[src/rtl/mcycle_unit.sv]
// Iterative multiply/divide unit for the execute stage: one bit per cycle,
// Start/Busy/Done handshake, fixed WIDTH+2 cycle latency.
module mcycle_unit #(
  parameter int WIDTH = 32
) (
  input  logic             CLK,
  input  logic             RESET,
  input  logic             Start,
  input  logic             MCycleOp,
  input  logic             Signed,
  input  logic [WIDTH-1:0] Operand1,
  input  logic [WIDTH-1:0] Operand2,
  output logic [WIDTH-1:0] Result1,
  output logic [WIDTH-1:0] Result2,
  output logic             Busy,
  output logic             Done,
  output logic             DivByZero
);

  localparam int CW = $clog2(WIDTH);
  localparam logic [CW-1:0] LAST = CW'(WIDTH - 1);

  typedef enum logic [1:0] {IDLE, RUN, SIGN, DONE} state_e;

  state_e             state_q, state_d;
  logic [CW-1:0]      cnt_q, cnt_d;
  logic               div_q, div_d;
  logic               neg_res_q, neg_res_d;   // product / quotient negated
  logic               neg_rem_q, neg_rem_d;   // remainder follows dividend sign
  logic               zero_q, zero_d;
  logic [WIDTH-1:0]   mcand_q, mcand_d;       // multiplicand or divisor magnitude
  logic [WIDTH-1:0]   dvd_q, dvd_d;           // raw dividend, returned on divide by zero
  logic [2*WIDTH-1:0] acc_q, acc_d;
  logic [WIDTH-1:0]   res1_q, res1_d, res2_q, res2_d;
  logic               busy_q, busy_d, done_q, done_d, dbz_q, dbz_d;

  logic [WIDTH-1:0]   mag1, mag2, hi, lo, rem_sub, rem_new;
  logic [WIDTH:0]     add_sum, rem_sh;
  logic               fits;

  assign mag1 = (Signed && Operand1[WIDTH-1]) ? -Operand1 : Operand1;
  assign mag2 = (Signed && Operand2[WIDTH-1]) ? -Operand2 : Operand2;

  assign hi      = acc_q[2*WIDTH-1:WIDTH];
  assign lo      = acc_q[WIDTH-1:0];
  assign add_sum = {1'b0, hi} + {1'b0, mcand_q};
  // Restoring step: partial remainder shifted left with the next dividend bit.
  assign rem_sh  = {hi, lo[WIDTH-1]};
  assign fits    = rem_sh >= {1'b0, mcand_q};
  assign rem_sub = rem_sh[WIDTH-1:0] - mcand_q;
  assign rem_new = fits ? rem_sub : rem_sh[WIDTH-1:0];

  always_comb begin
    state_d   = state_q;
    cnt_d     = cnt_q;
    div_d     = div_q;
    neg_res_d = neg_res_q;
    neg_rem_d = neg_rem_q;
    zero_d    = zero_q;
    mcand_d   = mcand_q;
    dvd_d     = dvd_q;
    acc_d     = acc_q;
    res1_d    = res1_q;
    res2_d    = res2_q;
    busy_d    = busy_q;
    done_d    = 1'b0;
    dbz_d     = 1'b0;
    case (state_q)
      IDLE, DONE: begin
        busy_d = 1'b0;
        if (Start) begin
          div_d     = MCycleOp;
          neg_res_d = Signed & (Operand1[WIDTH-1] ^ Operand2[WIDTH-1]);
          neg_rem_d = Signed & Operand1[WIDTH-1];
          zero_d    = (Operand2 == '0);
          dvd_d     = Operand1;
          mcand_d   = MCycleOp ? mag2 : mag1;
          acc_d     = {{WIDTH{1'b0}}, (MCycleOp ? mag1 : mag2)};
          cnt_d     = '0;
          busy_d    = 1'b1;
          state_d   = RUN;
        end else begin
          state_d = IDLE;
        end
      end
      RUN: begin
        if (div_q) acc_d = {rem_new, lo[WIDTH-2:0], fits};
        else       acc_d = {(lo[0] ? add_sum : {1'b0, hi}), lo[WIDTH-1:1]};
        cnt_d = cnt_q + 1'b1;
        if (cnt_q == LAST) state_d = SIGN;
      end
      SIGN: begin
        if (!div_q) begin
          {res2_d, res1_d} = neg_res_q ? -acc_q : acc_q;
        end else if (zero_q) begin
          res1_d = '1;
          res2_d = dvd_q;
        end else begin
          res1_d = neg_res_q ? -lo : lo;
          res2_d = neg_rem_q ? -hi : hi;
        end
        dbz_d   = div_q & zero_q;
        done_d  = 1'b1;
        busy_d  = 1'b0;
        state_d = DONE;
      end
      default: state_d = IDLE;
    endcase
  end

  always_ff @(posedge CLK) begin
    if (RESET) begin
      state_q   <= IDLE;
      cnt_q     <= '0;
      div_q     <= 1'b0;
      neg_res_q <= 1'b0;
      neg_rem_q <= 1'b0;
      zero_q    <= 1'b0;
      mcand_q   <= '0;
      dvd_q     <= '0;
      acc_q     <= '0;
      res1_q    <= '0;
      res2_q    <= '0;
      busy_q    <= 1'b0;
      done_q    <= 1'b0;
      dbz_q     <= 1'b0;
    end else begin
      state_q   <= state_d;
      cnt_q     <= cnt_d;
      div_q     <= div_d;
      neg_res_q <= neg_res_d;
      neg_rem_q <= neg_rem_d;
      zero_q    <= zero_d;
      mcand_q   <= mcand_d;
      dvd_q     <= dvd_d;
      acc_q     <= acc_d;
      res1_q    <= res1_d;
      res2_q    <= res2_d;
      busy_q    <= busy_d;
      done_q    <= done_d;
      dbz_q     <= dbz_d;
    end
  end

  assign Result1   = res1_q;
  assign Result2   = res2_q;
  assign Busy      = busy_q;
  assign Done      = done_q;
  assign DivByZero = dbz_q;

endmodule

[config.mk]
export PLATFORM = ihp-sg13g2
export DESIGN_NAME = mcycle_unit
export DESIGN_NICKNAME = d
export VERILOG_FILES = /design/src/rtl/mcycle_unit.sv
export SDC_FILE = /design/constraint.sdc
export NUM_CORES = 1
export LEC_CHECK = 0
export BUFFER_PORTS_ARGS = -buffer_cell sg13g2_buf_4
export CORE_MARGIN = 25
export CORE_UTILIZATION = 40
export CTS_CLUSTER_DIAMETER = 60
export DETAILED_ROUTE_END_ITERATION = 7
export GPL_TIMING_DRIVEN = 0
export PLACE_DENSITY = 0.58
export SYNTH_ARGS = -nofsm -noshare
export SYNTH_HDL_FRONTEND = slang
export SYNTH_SLANG_ARGS = --single-unit
[constraint.sdc]
create_clock -name CLK -period 2.8 [get_ports CLK]
set_input_delay 0.56 -clock CLK [delete_from_list [all_inputs] [get_ports CLK]]
set_output_delay 0.56 -clock CLK [all_outputs]
set_load 0.02 [all_outputs]
-- Word-level counts from Yosys, hierarchy flattened
Cells that the tools add are included.
Widths: inputs -> output; s select.
- register bits after elaboration: 206
- input port bits: 69
- output and inout bits: 67
- add/sub/neg operators: 8
- order comparisons: 1
- equality and inequality tests: 6
- mux-type cells: 24
- bitwise operators: 5
- reduce and logical (&&, ||, !) cells: 10
- operator list (kind ; number):
    $mux 32 ; 11
    $mux 64 ; 3
    $neg 32->32 ; 4
    $pmux 64 s2 ; 1
    $neg 64->64 ; 1
    $add 32x32->33 ; 1
    $ge 33x32->1 ; 1
    $mux 33 ; 1
    $logic_not 32->1 ; 1
    $sub 32x32->32 ; 1
    $pmux 5 s2 ; 1
    $pmux 2 s3 ; 1
    $add 5x1->5 const B ; 1
    $eq 5x5->1 const B ; 1
    $mux 5 ; 1
    $eq 2x2->1 const B ; 2
    $ne 2x2->1 const B ; 2
    $reduce_and 2->1 ; 2
    $reduce_bool 2->1 ; 2
    $reduce_or 2->1 ; 2
    $and 1x1->1 ; 3
    $mux 1 ; 3
    $eq 2x1->1 const B ; 1
    $logic_and 1x1->1 ; 2
    other kinds (5) ; 5

-- Longest topological paths before layout
Gate-level depths: netlist of run 1.
- depth in word-level cells: 5
- mapped depth: 18
- gate-level depth less buffers: 11

-- Worst setup path before layout of run 1
No wires, ideal clock.
- path kind: in2reg
- from: input port Operand1[0]
- to: register acc_q[29]
- library setup time: 0.139 ns
- data arrival time: 2.148 ns
- setup slack: 0.513 ns
- cell stages on the path: 14
- path buffers: 4
- cells stage by stage: buf_2 nor4_2 and4_1 buf_2 nand4_1 buf_2 nor4_1 buf_2 nand3_1 nor2_2 a21oi_1 xnor2_1 mux2_1 a221oi_1
- word-level cells in the longest chain between the ends: 5
- ends and longest elaborated chain (item ; line ; RTL):
    start, declared ; 11 ; input logic [WIDTH-1:0] Operand1,
    $neg 32->32 ; 41 ; assign mag1 = (Signed && Operand1[WIDTH-1]) ? -Operand1 : Operand1;
    $mux 32 ; 41 ;
    $mux 32 ; 78 ; acc_d = {{WIDTH{1'b0}}, (MCycleOp ? mag1 : mag2)};
    $mux 64 ; 71 ; if (Start) begin
    $pmux 64 s2 ; 68 ; case (state_q)
    end signal, assigned ; 121 ; acc_q <= '0;
    end signal, assigned ; 136 ; acc_q <= acc_d;
    end, declared ; 33 ; logic [2*WIDTH-1:0] acc_q, acc_d;
Every way passes these cells. The select of a mux whose other input is x is not followed.
A chain may end at the register's enable or synchronous reset.

-- Worst setup path after layout of run 1
- from: input port Operand2[13]
- to: register mcand_q[31]
- word-level cells in the longest chain between the ends: 3
- ends and longest elaborated chain (item ; line ; RTL):
    start, declared ; 12 ; input logic [WIDTH-1:0] Operand2,
    $neg 32->32 ; 42 ; assign mag2 = (Signed && Operand2[WIDTH-1]) ? -Operand2 : Operand2;
    $mux 32 ; 42 ;
    $mux 32 ; 77 ; mcand_d = MCycleOp ? mag2 : mag1;
    end signal, assigned ; 134 ; mcand_q <= mcand_d;
    end, declared ; 31 ; logic [WIDTH-1:0] mcand_q, mcand_d;
Every way passes these cells.

==> summary.txt, run 1 <==
Worst setup path
  – RR Startpoint: mcand_q[13]$_SDFFE_PP0P_
  – Reg2reg path depth: 18
  – CP max-delay cell: nor4_1
  – Crit-path max cell delay: 500 ps
  – CP Capture Point: mcand_q[31]$_SDFFE_PP0P_
  – CP max FO: 4
  – Startpoint types: input pin
  – WP data required: 2940 ps
  – Flop2flop setup slack: 140 ps
  – CP Capture Type: register
  – Critical Path Source: Operand2[13]
  – Setup CP Type: in2reg
  – Critical path arrival: 2900 ps
  – Critical Path, Cell by Cell: buf_1 -> nor3_1 -> nor2b_1 -> nor2b_1 -> nand4_1 -> buf_2 -> nand2b_1 -> nor4_1 -> nand2b_1 -> nand3_1 -> o21ai_1 -> nand2_1 -> a21oi_1
  – R2r endpoint: acc_q[33]$_SDFFE_PP0P_

Clocking
  – Register clock-pin slew on the reported worst setup and hold paths: ~20 ps
  – CTS H-tree depth: 3
  – CTS tree: built
  – Post-cts hold buffer count: 0
  – Clk root buf: buf_16
  – Clock Latency Late Sink: 280 ps
  – Num CTS Buffers: 48
  – Clk sinks: 206
  – Bufs on Longest Clock Path: 3

Timing
  – Fin. Hold Viols: 0
  – Clk_skew: 10.03 ps
  – Worst hold margin: 290.0 ps
  – Max-slew headroom: between 70% and 80%
  – Minimum clock period: 2758 ps
  – Worst slew pin tran: 568.2 ps
  – Final Worst Setup Slack: 42.13 ps
  – F_max: 0.3626 GHz
  – RSZ-0062 raised after global routing: true
  – Final setup violation count: 0
  – Max-slew violations: 0
  – Max-fanout violation count: 0
  – Final worst-path cycle share: between 90% and 100%

Detailed routing
  – Vias per cell: 6.572
  – Number of nets with antenna violations after routing: 0
  – Drt first pass iters: 5
  – Average wire per standard cell: 36.49 microns
  – Routed Wire Length: approximately 120 mm
  – 1st-iter DRT viols: 1839
  – Vias: 21380
  – Drc violations: 0

Cells and area
  – Diodes inserted: 0
  – # fillers: 5087
  – Share of layout cells above drive strength 1: 9.530%
  – # nets final: 3296
  – Final instance area: 40800 sq um
  – Most common cell after layout, fill and taps aside: buf_1
  – Commonest cells after routing, fill and taps aside: buf_1, nand2_1, o21ai_1
  – Syn-to-layout area delta: 21.92%

Floorplan
  – Core area: 82870 sq um
  – Die Wd: 339.2 microns
  – Rows: 76
  – Starting Density: 40.38%
  – Total die area: approximately 120000 sq um
  – Tapcells: 0
  – Die span in y: 339.2 microns
  – I/O pins: 136

GRT
  – First-pass GRT wire length: 167.7 mm
  – Largest net degree at the start of global routing: 9
  – Initial antenna violation count: 0
  – Aggregate global routing overflow: 0
  – GR Util All Layers: 13.12%
  – Vias in the first global route: 20286

Logic synthesis
  – Post-Syn Area per Cell: 12.59 sq um
  – Netlist cell types: 34
  – Syn Std Cell Area: 33460 sq um
  – Synthesis-stage register bit count: 206
  – Sequential area share after synthesis: a little under a third
  – Mapped Cells: 2657
  – Synth warnings: 1

Status
  – Status: finished, final reports clean

Power
  – Worst-case vdd ir drop: roughly 4.0 mV
  – Pwr/cell area: approximately 260 nW/um^2
  – P_leak: approximately 2800 nW

Worst hold path
  – Hold path cells: 2
  – Hold/Removal Path Class: reg2reg

Placed design
  – Post-DP HPWL: between 90 and 100 mm
  – IO Port Bufs: 111
  – RePlAce Congestion: 0.5497
  – Post-DP Area: 37940 sq um
  – DP Worst Slack: -164.8 ps

Flow run
  – Max_cap viols: 0
-- Yosys cell counts --
library cell	n	share of area [%]
or2_1	40	1.1
nor4_1	30	0.98
buf_4	33	1.4
or3_1	18	0.68
nor3_2	3	0.15
nand4_1	22	0.72
tiehi	1	0.022
nor2b_1	42	1.1
nand2b_1	76	2.1
a21o_1	31	1.2
nor2_2	2	0.065
and2_1	34	0.92
xnor2_1	178	7.7
inv_1	91	1.5
or4_1	12	0.52
nor3_1	74	2.0
mux2_1	48	2.6
nand3b_1	11	0.42
buf_8	7	0.49
dfrbpq_1	206	30
nor2b_2	1	0.038
and4_1	10	0.43
nor2_1	196	4.3
nand2_1	355	7.7
xor2_1	54	2.3
nor4_2	7	0.46
and3_1	16	0.61
buf_2	61	1.7
a22oi_1	34	1.1
a21oi_1	241	6.5
buf_1	253	5.5
o21ai_1	328	8.9
a221oi_1	51	2.2
nand3_1	91	2.5
-- logic make-up after synthesis --
logic type / after synthesis / synth area share (%)
compound gates: 685 / 19.92
other cells: 1 / 0.02169
mux: 48 / 2.603
simple gates: 1040 / 26.69
buf+inv: 445 / 10.55
xor+xnor: 232 / 10.06
flops: 206 / 30.16
-- per-stage QoR --
step | util, % | instances | TNS [ps] | total power, mW
after floorplan | - | 2862 | 0 | 5.486
after global placement | 44.12 | 2973 | -121.7 | 6.073
after detailed placement | 45.78 | 3163 | -1614 | 6.194
after CTS | 49.04 | 3241 | 0 | 10.38
after global routing | 49.23 | 3253 | 0 | 10.76
final | 49.23 | 3253 | 0 | 10.46
-- worst max-delay path, delay by kind of cell --
family,cells,cell delay (ps)
and+or+nand+nor,9,1910
buffers and inverters,2,220
AOI/OAI and AO/OA,2,210
-- area by class of cell --
| class | instances | area (sq um) | area share, % |
|---|---|---|---|
| tie cells | 206 | 1495 | 3.665 |
| flip-flops and latches | 206 | 10090 | 24.74 |
| plain buffers | 354 | 3050 | 7.476 |
| multi-input cells | 2005 | 19870 | 48.71 |
| clock buffers | 59 | 2546 | 6.240 |
| inverters | 91 | 495.3 | 1.214 |
| clock inverters | 17 | 127.0 | 0.3113 |
| repair buffers | 315 | 3119 | 7.645 |
-- routing by layer --
metal   GRT usage (%)  wire length (microns)
Metal3          20.70                  52110
Metal4          1.992                  13030
Metal5         0.1852                    691
Metal2          30.75                  52880
-- timing repair --
item                       4_1_cts  5_1_grt
gates resized for setup          3       13
setup buffers                    2       12
pin swaps                        2        7
setup endpoints to repair       24       31
gates cloned                     0        0
-- registers in the layout, summed over array words and instances (netlist names) --
name and flops:
Busy 1, DivByZero 1, Done 1, Result1 32
Result2 32, acc_q 64, cnt_q 5, div_q 1
dvd_q 32, mcand_q 32, neg_rem_q 1, neg_res_q 1
state_q 2, zero_q 1
-- where the power goes --
part	internal (mW)	switching, mW
logic	0.724	1.33
registers	4.16	0.0418
clock network	2.94	1.27
-- worst min path at each step --
| stage | start | endpoint |
|---|---|---|
| 2_1_floorplan | dvd_q[10]$_SDFFE_PP0P_ | dvd_q[10]$_SDFFE_PP0P_ |
| 3_3_place_gp | dvd_q[24]$_SDFFE_PP0P_ | dvd_q[24]$_SDFFE_PP0P_ |
| 3_5_place_dp | Result2[26]$_SDFFE_PP0P_ | Result2[26]$_SDFFE_PP0P_ |
| 4_1_cts | Result2[26]$_SDFFE_PP0P_ | Result2[26]$_SDFFE_PP0P_ |
| 5_1_grt | Result2[20]$_SDFFE_PP0P_ | Result2[20]$_SDFFE_PP0P_ |
| 6_report | Result2[26]$_SDFFE_PP0P_ | Result2[26]$_SDFFE_PP0P_ |
No activity file was read; power rests on OpenSTA's default activity.
==> inputs of run 2 (changes only) <==
--- a/config.mk
+++ b/config.mk
@@ -7,11 +7,11 @@
 export LEC_CHECK = 0
 export BUFFER_PORTS_ARGS = -buffer_cell sg13g2_buf_4
 export CORE_MARGIN = 25
-export CORE_UTILIZATION = 40
+export CORE_UTILIZATION = 44
 export CTS_CLUSTER_DIAMETER = 60
 export DETAILED_ROUTE_END_ITERATION = 7
 export GPL_TIMING_DRIVEN = 0
-export PLACE_DENSITY = 0.58
+export PLACE_DENSITY = 0.65
 export SYNTH_ARGS = -nofsm -noshare
 export SYNTH_HDL_FRONTEND = slang
 export SYNTH_SLANG_ARGS = --single-unit
==> constraint.sdc (replaced) <==
create_clock -name CLK -period 2.4 [get_ports CLK]
set_input_delay 0.48 -clock CLK [delete_from_list [all_inputs] [get_ports CLK]]
set_output_delay 0.48 -clock CLK [all_outputs]
set_load 0.02 [all_outputs]
==> run 2 against run 1 <==
The flow now finishes with violations (negative setup slack). Worst hold slack worse by 4.9 ps. Register-to-register slack worse by 230 ps. Critical path depth is 4 higher. Utilization is 7.4 points higher.
==> summary.txt, run 2 (synthesis gave the netlist of run 1 again) <==
Status
  – Status: finished with violations
  – Failing checks: negative setup slack

Cells and area
  – Largest register FFs: 64 (unchanged)
  – Syn-to-layout area delta: 26.61%
  – # fillers: 4335 (-15%)
  – Most common cell after layout, fill and taps aside: buf_1
  – # nets final: 3376 (+2.4%)
  – Commonest cells after routing, fill and taps aside: buf_1, nand2_1, o21ai_1
  – Reg with most FFs: acc_q
  – Share of layout cells above drive strength 1: 13.25% (+3.7 points)
  – Diodes inserted: 0 (unchanged)

Detailed routing
  – Average wire per standard cell: 35.36 microns (-3.1%)
  – Routed Wire Length: 117.9 mm (-0.66%)
  – Vias per cell: 6.595 (+0.34%)
  – Drc violations: 0 (unchanged)
  – Drt first pass iters: 5 (unchanged)
  – 1st-iter DRT viols: 2286 (+24%)
  – Vias: 21994 (+2.9%)
  – Number of nets with antenna violations after routing: 0 (unchanged)

Clocking
  – Clk root buf: buf_8
  – Bufs on Longest Clock Path: 3 (unchanged)
  – Clock Latency Late Sink: 330 ps (+50 ps)
  – CTS tree: built
  – Clk sinks: 206 (unchanged)
  – CTS H-tree depth: 3 (unchanged)
  – Num CTS Buffers: 46 (-4.2%)
  – Register clock-pin slew on the reported worst setup and hold paths: 30 ps (about the same)

Timing
  – Final Worst Setup Slack: -85.23 ps (-127.4 ps)
  – Max-slew violations: 0 (unchanged)
  – Minimum clock period: 2485 ps
  – Setup TNS: -306.1 ps (-306.1 ps)
  – Worst slew pin tran: 433.5 ps (-134.6 ps)
  – F_max: 0.4024 GHz
  – Max-fanout violation count: 0 (unchanged)
  – Final setup violation count: 10 (+10)
  – Clk_skew: 18.18 ps (+8.155 ps)
  – RSZ-0062 raised after global routing: true
  – Max-slew headroom: 82.71% (+5.4 points)
  – Final worst-path cycle share: 103.6%
  – Fin. Hold Viols: 0 (unchanged)

Power
  – P_leak: 2263 nW (-20%)
  – Pwr/cell area: 286.8 nW/um^2 (+12%)
  – Worst-case vdd ir drop: 8.967 mV (+120%)
  – Power, Total: 12.15 mW (+16%)

Worst setup path
  – Startpoint types: register
  – Critical path arrival: 2680 ps (-220 ps)
  – WP data required: 2590 ps (-350 ps)
  – CP max FO: 8 (+4)
  – Crit-path max cell delay: 330 ps (-170 ps)
  – Critical Path, Cell by Cell: buf_8 -> or4_1 -> buf_8 -> nor4_2 -> nand4_1 -> buf_2 -> nor4_2 -> buf_1 -> nand3b_1 -> buf_4 -> buf_16 -> buf_16 -> buf_16 -> o21ai_1 -> xnor2_1 -> o21ai_1 -> o21ai_1
  – CP max-delay cell: o21ai_1
  – Setup CP Type: reg2reg
  – CP Capture Type: register
  – Delay-heaviest family, CP: simple AND/OR/NAND/NOR gates
  – Buf/Inv on CP: 8 (+6)

Floorplan
  – Rows: 72 (-5.3%)
  – Starting Density: 44.70% (+4.3 points)
  – Die span in y: 325.8 microns (-4.0%)
  – Core area: 74850 sq um (-9.7%)
  – I/O pins: 136 (unchanged)
  – Tapcells: 0 (unchanged)
  – Die Wd: 325.8 microns (-4.0%)
  – Total die area: 106100 sq um (-7.8%)

GRT
  – First-pass GRT wire length: 165.0 mm (-1.6%)
  – Initial antenna violation count: 0 (unchanged)
  – Vias in the first global route: 20586 (+1.5%)
  – Aggregate global routing overflow: 0 (unchanged)
  – Largest net degree at the start of global routing: 9 (unchanged)
  – GR Util All Layers: 13.93% (+0.82 points)

Placed design
  – IO Port Bufs: 111 (unchanged)
  – RePlAce Congestion: 0.5655 (+2.9%)
  – Post-DP HPWL: 95.91 mm (-3.3%)

Worst hold path
  – Hold/Removal Path Class: reg2reg

Flow run
  – Max_cap viols: 0 (unchanged)
==> run 2: repair_timing <==
action	in CTS	in global routing
setup buffers	46	77
endpoints found under the setup margin	66	71
hold buffers	0	0
pin swaps	22	121
hold endpoints to repair	0	0
cloned	0	0
resized for setup	55	141
==> run 2: per-layer routing <==
metal	vias to the layer above	global-route usage [%]	wire length [microns]
Metal5	-	0.1504	882
Metal3	1409	22.32	51440
Metal2	10295	32.13	51900
Metal4	74	2.296	13700
Metal1	10216	-	-
==> run 2: final cells by class <==
| class | instances | area, sq um | area share, % |
|---|---|---|---|
| clock buffers | 61 | 2419 | 5.709 |
| multi-input cells | 2005 | 20310 | 47.95 |
| inverters | 91 | 500.8 | 1.182 |
| tie cells | 206 | 1495 | 3.529 |
| repair buffers | 411 | 4322 | 10.20 |
| plain buffers | 340 | 3101 | 7.319 |
| clock inverters | 15 | 114.3 | 0.2698 |
| flip-flops and latches | 206 | 10100 | 23.84 |
==> run 2: metrics by stage <==
stage	utilization [%]	setup WS (ps)	hold WS, ps	std cells	cell area [sq um]
2_1_floorplan	-	193.4	275.5	2862	34950
3_3_place_gp	48.84	-505.9	282.4	2973	36560
3_5_place_dp	50.69	-546.6	285.1	3163	37940
4_1_cts	54.87	-0.08327	291.7	3283	41070
5_1_grt	56.60	-212.0	302.9	3335	42370
6_report	56.60	-85.23	285.1	3335	42370
==> run 2: worst reg2reg max path, stage by stage (launching register included) <==
cell      delay, ps
dfrbpq_1        180
buf_8            80
or4_1           220
buf_8            90
nor4_2          150
nand4_1         150
buf_2           120
nor4_2          180
buf_1           120
nand3b_1         90
buf_4           110
buf_16           90
buf_16           70
buf_16           70
o21ai_1         110
xnor2_1          90
o21ai_1         330
o21ai_1         100
==> run 2: final timing paths <==
kind / slack (ps) / endpoint / start / depth (start not counted)
worst min-delay path: 290 / Result2[8]$_SDFFE_PP0P_ / Result2[8]$_SDFFE_PP0P_ / 2
worst max-delay path: -90 / Result2[10]$_SDFFE_PP0P_ / acc_q[2]$_SDFFE_PP0P_ / 17
worst max register to register: -90 / Result2[10]$_SDFFE_PP0P_ / acc_q[2]$_SDFFE_PP0P_ / 17
worst min register to register: 290 / Result2[8]$_SDFFE_PP0P_ / Result2[8]$_SDFFE_PP0P_ / 2
==> run 2: report_power, final <==
part           switching (mW)  internal (mW)
sequential             0.0556           4.85
clock                    1.43           3.23
combinational            1.61          0.964
==> inputs of run 3 (changes only) <==
--- a/config.mk
+++ b/config.mk
@@ -5,6 +5,8 @@
 export SDC_FILE = /design/constraint.sdc
 export NUM_CORES = 1
 export LEC_CHECK = 0
+export ABC_AREA = 1
+export ABC_CLOCK_PERIOD_IN_PS = 2400
 export BUFFER_PORTS_ARGS = -buffer_cell sg13g2_buf_4
 export CORE_MARGIN = 25
 export CORE_UTILIZATION = 44
==> run 3 against run 2 <==
The flow still finishes with violations (negative setup slack). Combinational power grew 120%. Synthesized cell count down 2.7%. Critical endpoint is now acc_q[49]$_SDFFE_PP0P_. Cell count up 5.7%. Sequential power grew 8.8%. Clock power about the same. Routed wire length up 0.44%. Clock skew fell by 3.3 ps. Maximum frequency fell by 41%. First-iteration DRC count fell by 3.9%. Register-to-register slack got worse by 1700 ps. Worst setup slack got worse by 1700 ps.
==> summary.txt, run 3 <==
Logic synthesis
  – Netlist cell types: 36 (+5.9%)
  – Post-Syn Area per Cell: 12.18 sq um (-3.3%)
  – Compound-Gate Fraction of Synth Area: 20.87% (+0.95 points)
  – Largest family of logic cells by synthesized area: simple AND/OR/NAND/NOR gates
  – Top cells by area, synth: dfrbpq_1, nand2_1, a21oi_1, o21ai_1, nor2_1
  – Simple-gate share of the synthesized area: 27.59% (+0.91 points)
  – Leading area contributor after synthesis: dfrbpq_1
  – Syn Std Cell Area: 31500 sq um (-5.9%)
  – Post-synthesis xor/xnor area fraction: 6.083% (-4.0 points)
  – Synth warnings: 1 (unchanged)
  – Mapped Cells: 2586 (-2.7%)
  – Most common cell in the netlist: nand2_1
  – Top-area cell type share of the netlist area: 32.04% (+1.9 points)
  – Synthesis-stage register bit count: 206 (unchanged)
  – Sequential area share after synthesis: 32.04% (+1.9 points)
  – Post-synth top flop: dfrbpq_1
  – Commonest cells in the synthesized netlist: nand2_1, a21oi_1, nor2_1, inv_1, o21ai_1
  – Mux contribution to synthesized area: 0% (-2.6 points)

Timing
  – Worst hold margin: 293.1 ps (+8.008 ps)
  – F_max: 0.2365 GHz (-41%)
  – Fin. Hold Viols: 0 (unchanged)
  – Setup TNS: -123640 ps (-123330 ps)
  – Worst slew pin tran: 628.5 ps (+194.9 ps)
  – RSZ-0062 raised after global routing: true
  – Final Worst Setup Slack: -1829 ps (-1743 ps)
  – Max-slew headroom: 74.93% (-7.8 points)
  – Clk_skew: 14.87 ps (-3.316 ps)
  – Final setup violation count: 106 (+96)
  – Max-slew violations: 0 (unchanged)
  – Minimum clock period: 4229 ps (+1743 ps)
  – Final worst-path cycle share: 176.2% (+73 points)
  – Max-fanout violation count: 0 (unchanged)

Power
  – Net Sw Frac: 31.68% (+6.2 points)
  – Net Switching: 4.977 mW (+61%)
  – Comb power frac: 36.4% (+15 points)
  – P_leak: 2027 nW (-10%)
  – Power, Total: 15.71 mW (+29%)
  – Clock share of power: 29.6% (-8.8 points)
  – Pwr/cell area: 368.9 nW/um^2 (+29%)
  – Internal: 10.73 mW (+19%)
  – Worst-case vdd ir drop: 15.80 mV (+76%)
  – Sequential share of power: 34.0% (-6.4 points)

Status
  – Status: finished with violations
  – Failing checks: negative setup slack

GRT
  – GR Util All Layers: 14.83% (+0.90 points)
  – Initial antenna violation count: 0 (unchanged)
  – Aggregate global routing overflow: 0 (unchanged)
  – Largest net degree at the start of global routing: 9 (unchanged)
  – First-pass GRT wire length: 167.9 mm (+1.7%)
  – Vias in the first global route: 20877 (+1.4%)

Clocking
  – Clock Latency Late Sink: 340 ps (about the same)
  – Clk root buf: buf_8
  – Clk sinks: 206 (unchanged)
  – Bufs on Longest Clock Path: 3 (unchanged)
  – CTS H-tree depth: 3 (unchanged)
  – Num CTS Buffers: 44 (-4.3%)
  – Register clock-pin slew on the reported worst setup and hold paths: 30 ps (about the same)
  – CTS tree: built

Detailed routing
  – Average wire per standard cell: 33.61 microns (-4.9%)
  – Max Used Layer: Metal5
  – Number of nets with antenna violations after routing: 0 (unchanged)
  – Drc violations: 0 (unchanged)
  – Drt first pass iters: 5 (unchanged)
  – Vias: 22266 (+1.2%)
  – Routed Wire Length: 118.4 mm (+0.44%)
  – Metal3 wire length: 52.86 mm (+2.8%)
  – 1st-iter DRT viols: 2197 (-3.9%)
  – Vias per cell: 6.318 (-4.2%)
  – Wl on Metal2: 49.73 mm (-4.2%)
  – Metal4 WL: 14.67 mm (+7.1%)

Cells and area
  – Most common cell after layout, fill and taps aside: buf_1
  – Post-route insts no fill: 3524 (+5.7%)
  – Syn-to-layout area delta: 35.20%
  – Diodes inserted: 0 (unchanged)
  – # nets final: 3567 (+5.7%)
  – Finished Core Util: 60.30% (+3.7 points)
  – Commonest cells after routing, fill and taps aside: buf_1, nand2_1, a21oi_1
  – Largest register FFs: 64 (unchanged)
  – Final instance area: 42580 sq um (+0.51%)
  – Share of layout cells above drive strength 1: 15.55% (+2.3 points)
  – Reg with most FFs: acc_q

Worst setup path
  – Flop2flop setup slack: -1830 ps (-1740 ps)
  – Critical path depth in cells: 51 (+34)
  – Startpoint types: register
  – Setup CP Type: reg2reg
  – Reg2reg path depth: 51 (+34)
  – CP max-delay cell: dfrbpq_2
  – CP max FO: 2 (-6)
  – CP Capture Type: register
  – Crit-path most repeated cell: buf_1
  – Critical Path Source: mcand_q[2]$_SDFFE_PP0P_
  – Crit-path max cell delay: 200 ps (-130 ps)
  – CP Capture Point: acc_q[49]$_SDFFE_PP0P_
  – Critical path arrival: 4420 ps (+1740 ps)
  – RR Startpoint: mcand_q[2]$_SDFFE_PP0P_
  – R2r endpoint: acc_q[49]$_SDFFE_PP0P_
  – WP data required: 2590 ps (about the same)
  – Delay-heaviest family, CP: buffers and inverters
  – Buf/Inv on CP: 29 (+21)

Worst hold path
  – Hold path cells: 2 (unchanged)
  – Hold/Removal Path Class: reg2reg

Floorplan
  – Die Wd: 317.6 microns (-2.5%)
  – I/O pins: 136 (unchanged)
  – Starting Density: 44.60% (-0.099 points)
  – Rows: 70 (-2.8%)
  – Die span in y: 317.6 microns (-2.5%)
  – Core area: 70620 sq um (-5.7%)
  – Tapcells: 0 (unchanged)
  – Total die area: 100800 sq um (-5.0%)

Placed design
  – Post-DP Area: 36370 sq um (-4.1%)
  – RePlAce Congestion: 0.5444 (-3.7%)
  – Dpl cells: 3074 (-2.8%)
  – IO Port Bufs: 128 (+15%)
  – Post-DP HPWL: 90.50 mm (-5.6%)
  – DP Worst Slack: -2364 ps (-1817 ps)

Flow run
  – Max_cap viols: 0 (unchanged)
==> run 3: cell types whose count changed after synthesis, sizes merged, moves of 33 or more <==
cell / previous run / this run
and2: 34 / 1
nand2: 355 / 477
nor3: 77 / 32
mux2: 48 / 0
o21ai: 328 / 222
a21oi: 241 / 340
inv: 91 / 275
buf: 354 / 221
xnor2: 178 / 94
or2: 40 / 3
nand3: 91 / 155
nor2: 198 / 292
==> run 3: what timing repair did <==
action	in CTS	in global routing
hold buffers	0	0
setup endpoints to repair	104	120
setup buffers	378	158
pin swaps	70	61
gates resized for setup	96	78
==> run 3: cell type report <==
type	instances	area, sq um
sequential	206	10100
buffer	217	2616
timing repair buffer	665	6443
clock buffer	61	2440
inverter	275	1715
tie	206	1495
clock inverter	11	78.02
fill	3977	28030
multi-input combinational	1883	17700
==> run 3: worst min path at each step <==
stage	from	to
2_1_floorplan	dvd_q[31]$_SDFFE_PP0P_	dvd_q[31]$_SDFFE_PP0P_
3_3_place_gp	dvd_q[23]$_SDFFE_PP0P_	dvd_q[23]$_SDFFE_PP0P_
3_5_place_dp	dvd_q[23]$_SDFFE_PP0P_	dvd_q[23]$_SDFFE_PP0P_
4_1_cts	dvd_q[23]$_SDFFE_PP0P_	dvd_q[23]$_SDFFE_PP0P_
5_1_grt	Operand1[2]	dvd_q[2]$_SDFFE_PP0P_
6_report	dvd_q[23]$_SDFFE_PP0P_	dvd_q[23]$_SDFFE_PP0P_
==> run 3: kinds of logic after synthesis <==
group	Yosys count
AND/OR/NAND/NOR	1072
AO/OA/AOI/OAI	679
buffers and inverters	496
flip-flops	206
XOR/XNOR	132
other	1
==> run 3: power groups by stage <==
stage	clock [mW]	sequential, mW	combinational (mW)
4_1_cts	4.63	5.33	5.19
6_report	4.65	5.34	5.72
3_3_place_gp	0	5.36	3.92
3_5_place_dp	0	5.37	4.17
5_1_grt	4.79	5.36	6.14
2_1_floorplan	0	5.40	2.59
==> run 3: worst register-to-register path, delay by kind of cell, from the launching register on <==
family / cells / stage delay, ps
AO/OA/AOI/OAI: 1 / 70
XOR/XNOR: 1 / 140
flip-flops: 1 / 200
AND/OR/NAND/NOR: 20 / 1590
buffers and inverters: 29 / 2090
==> run 3: routing by layer <==
metal | up-vias | track usage (%)
Metal1 | 10241 | -
Metal2 | 10303 | 32.87
Metal3 | 1621 | 24.19
Metal4 | 101 | 3.253
Metal5 | - | 0.1410
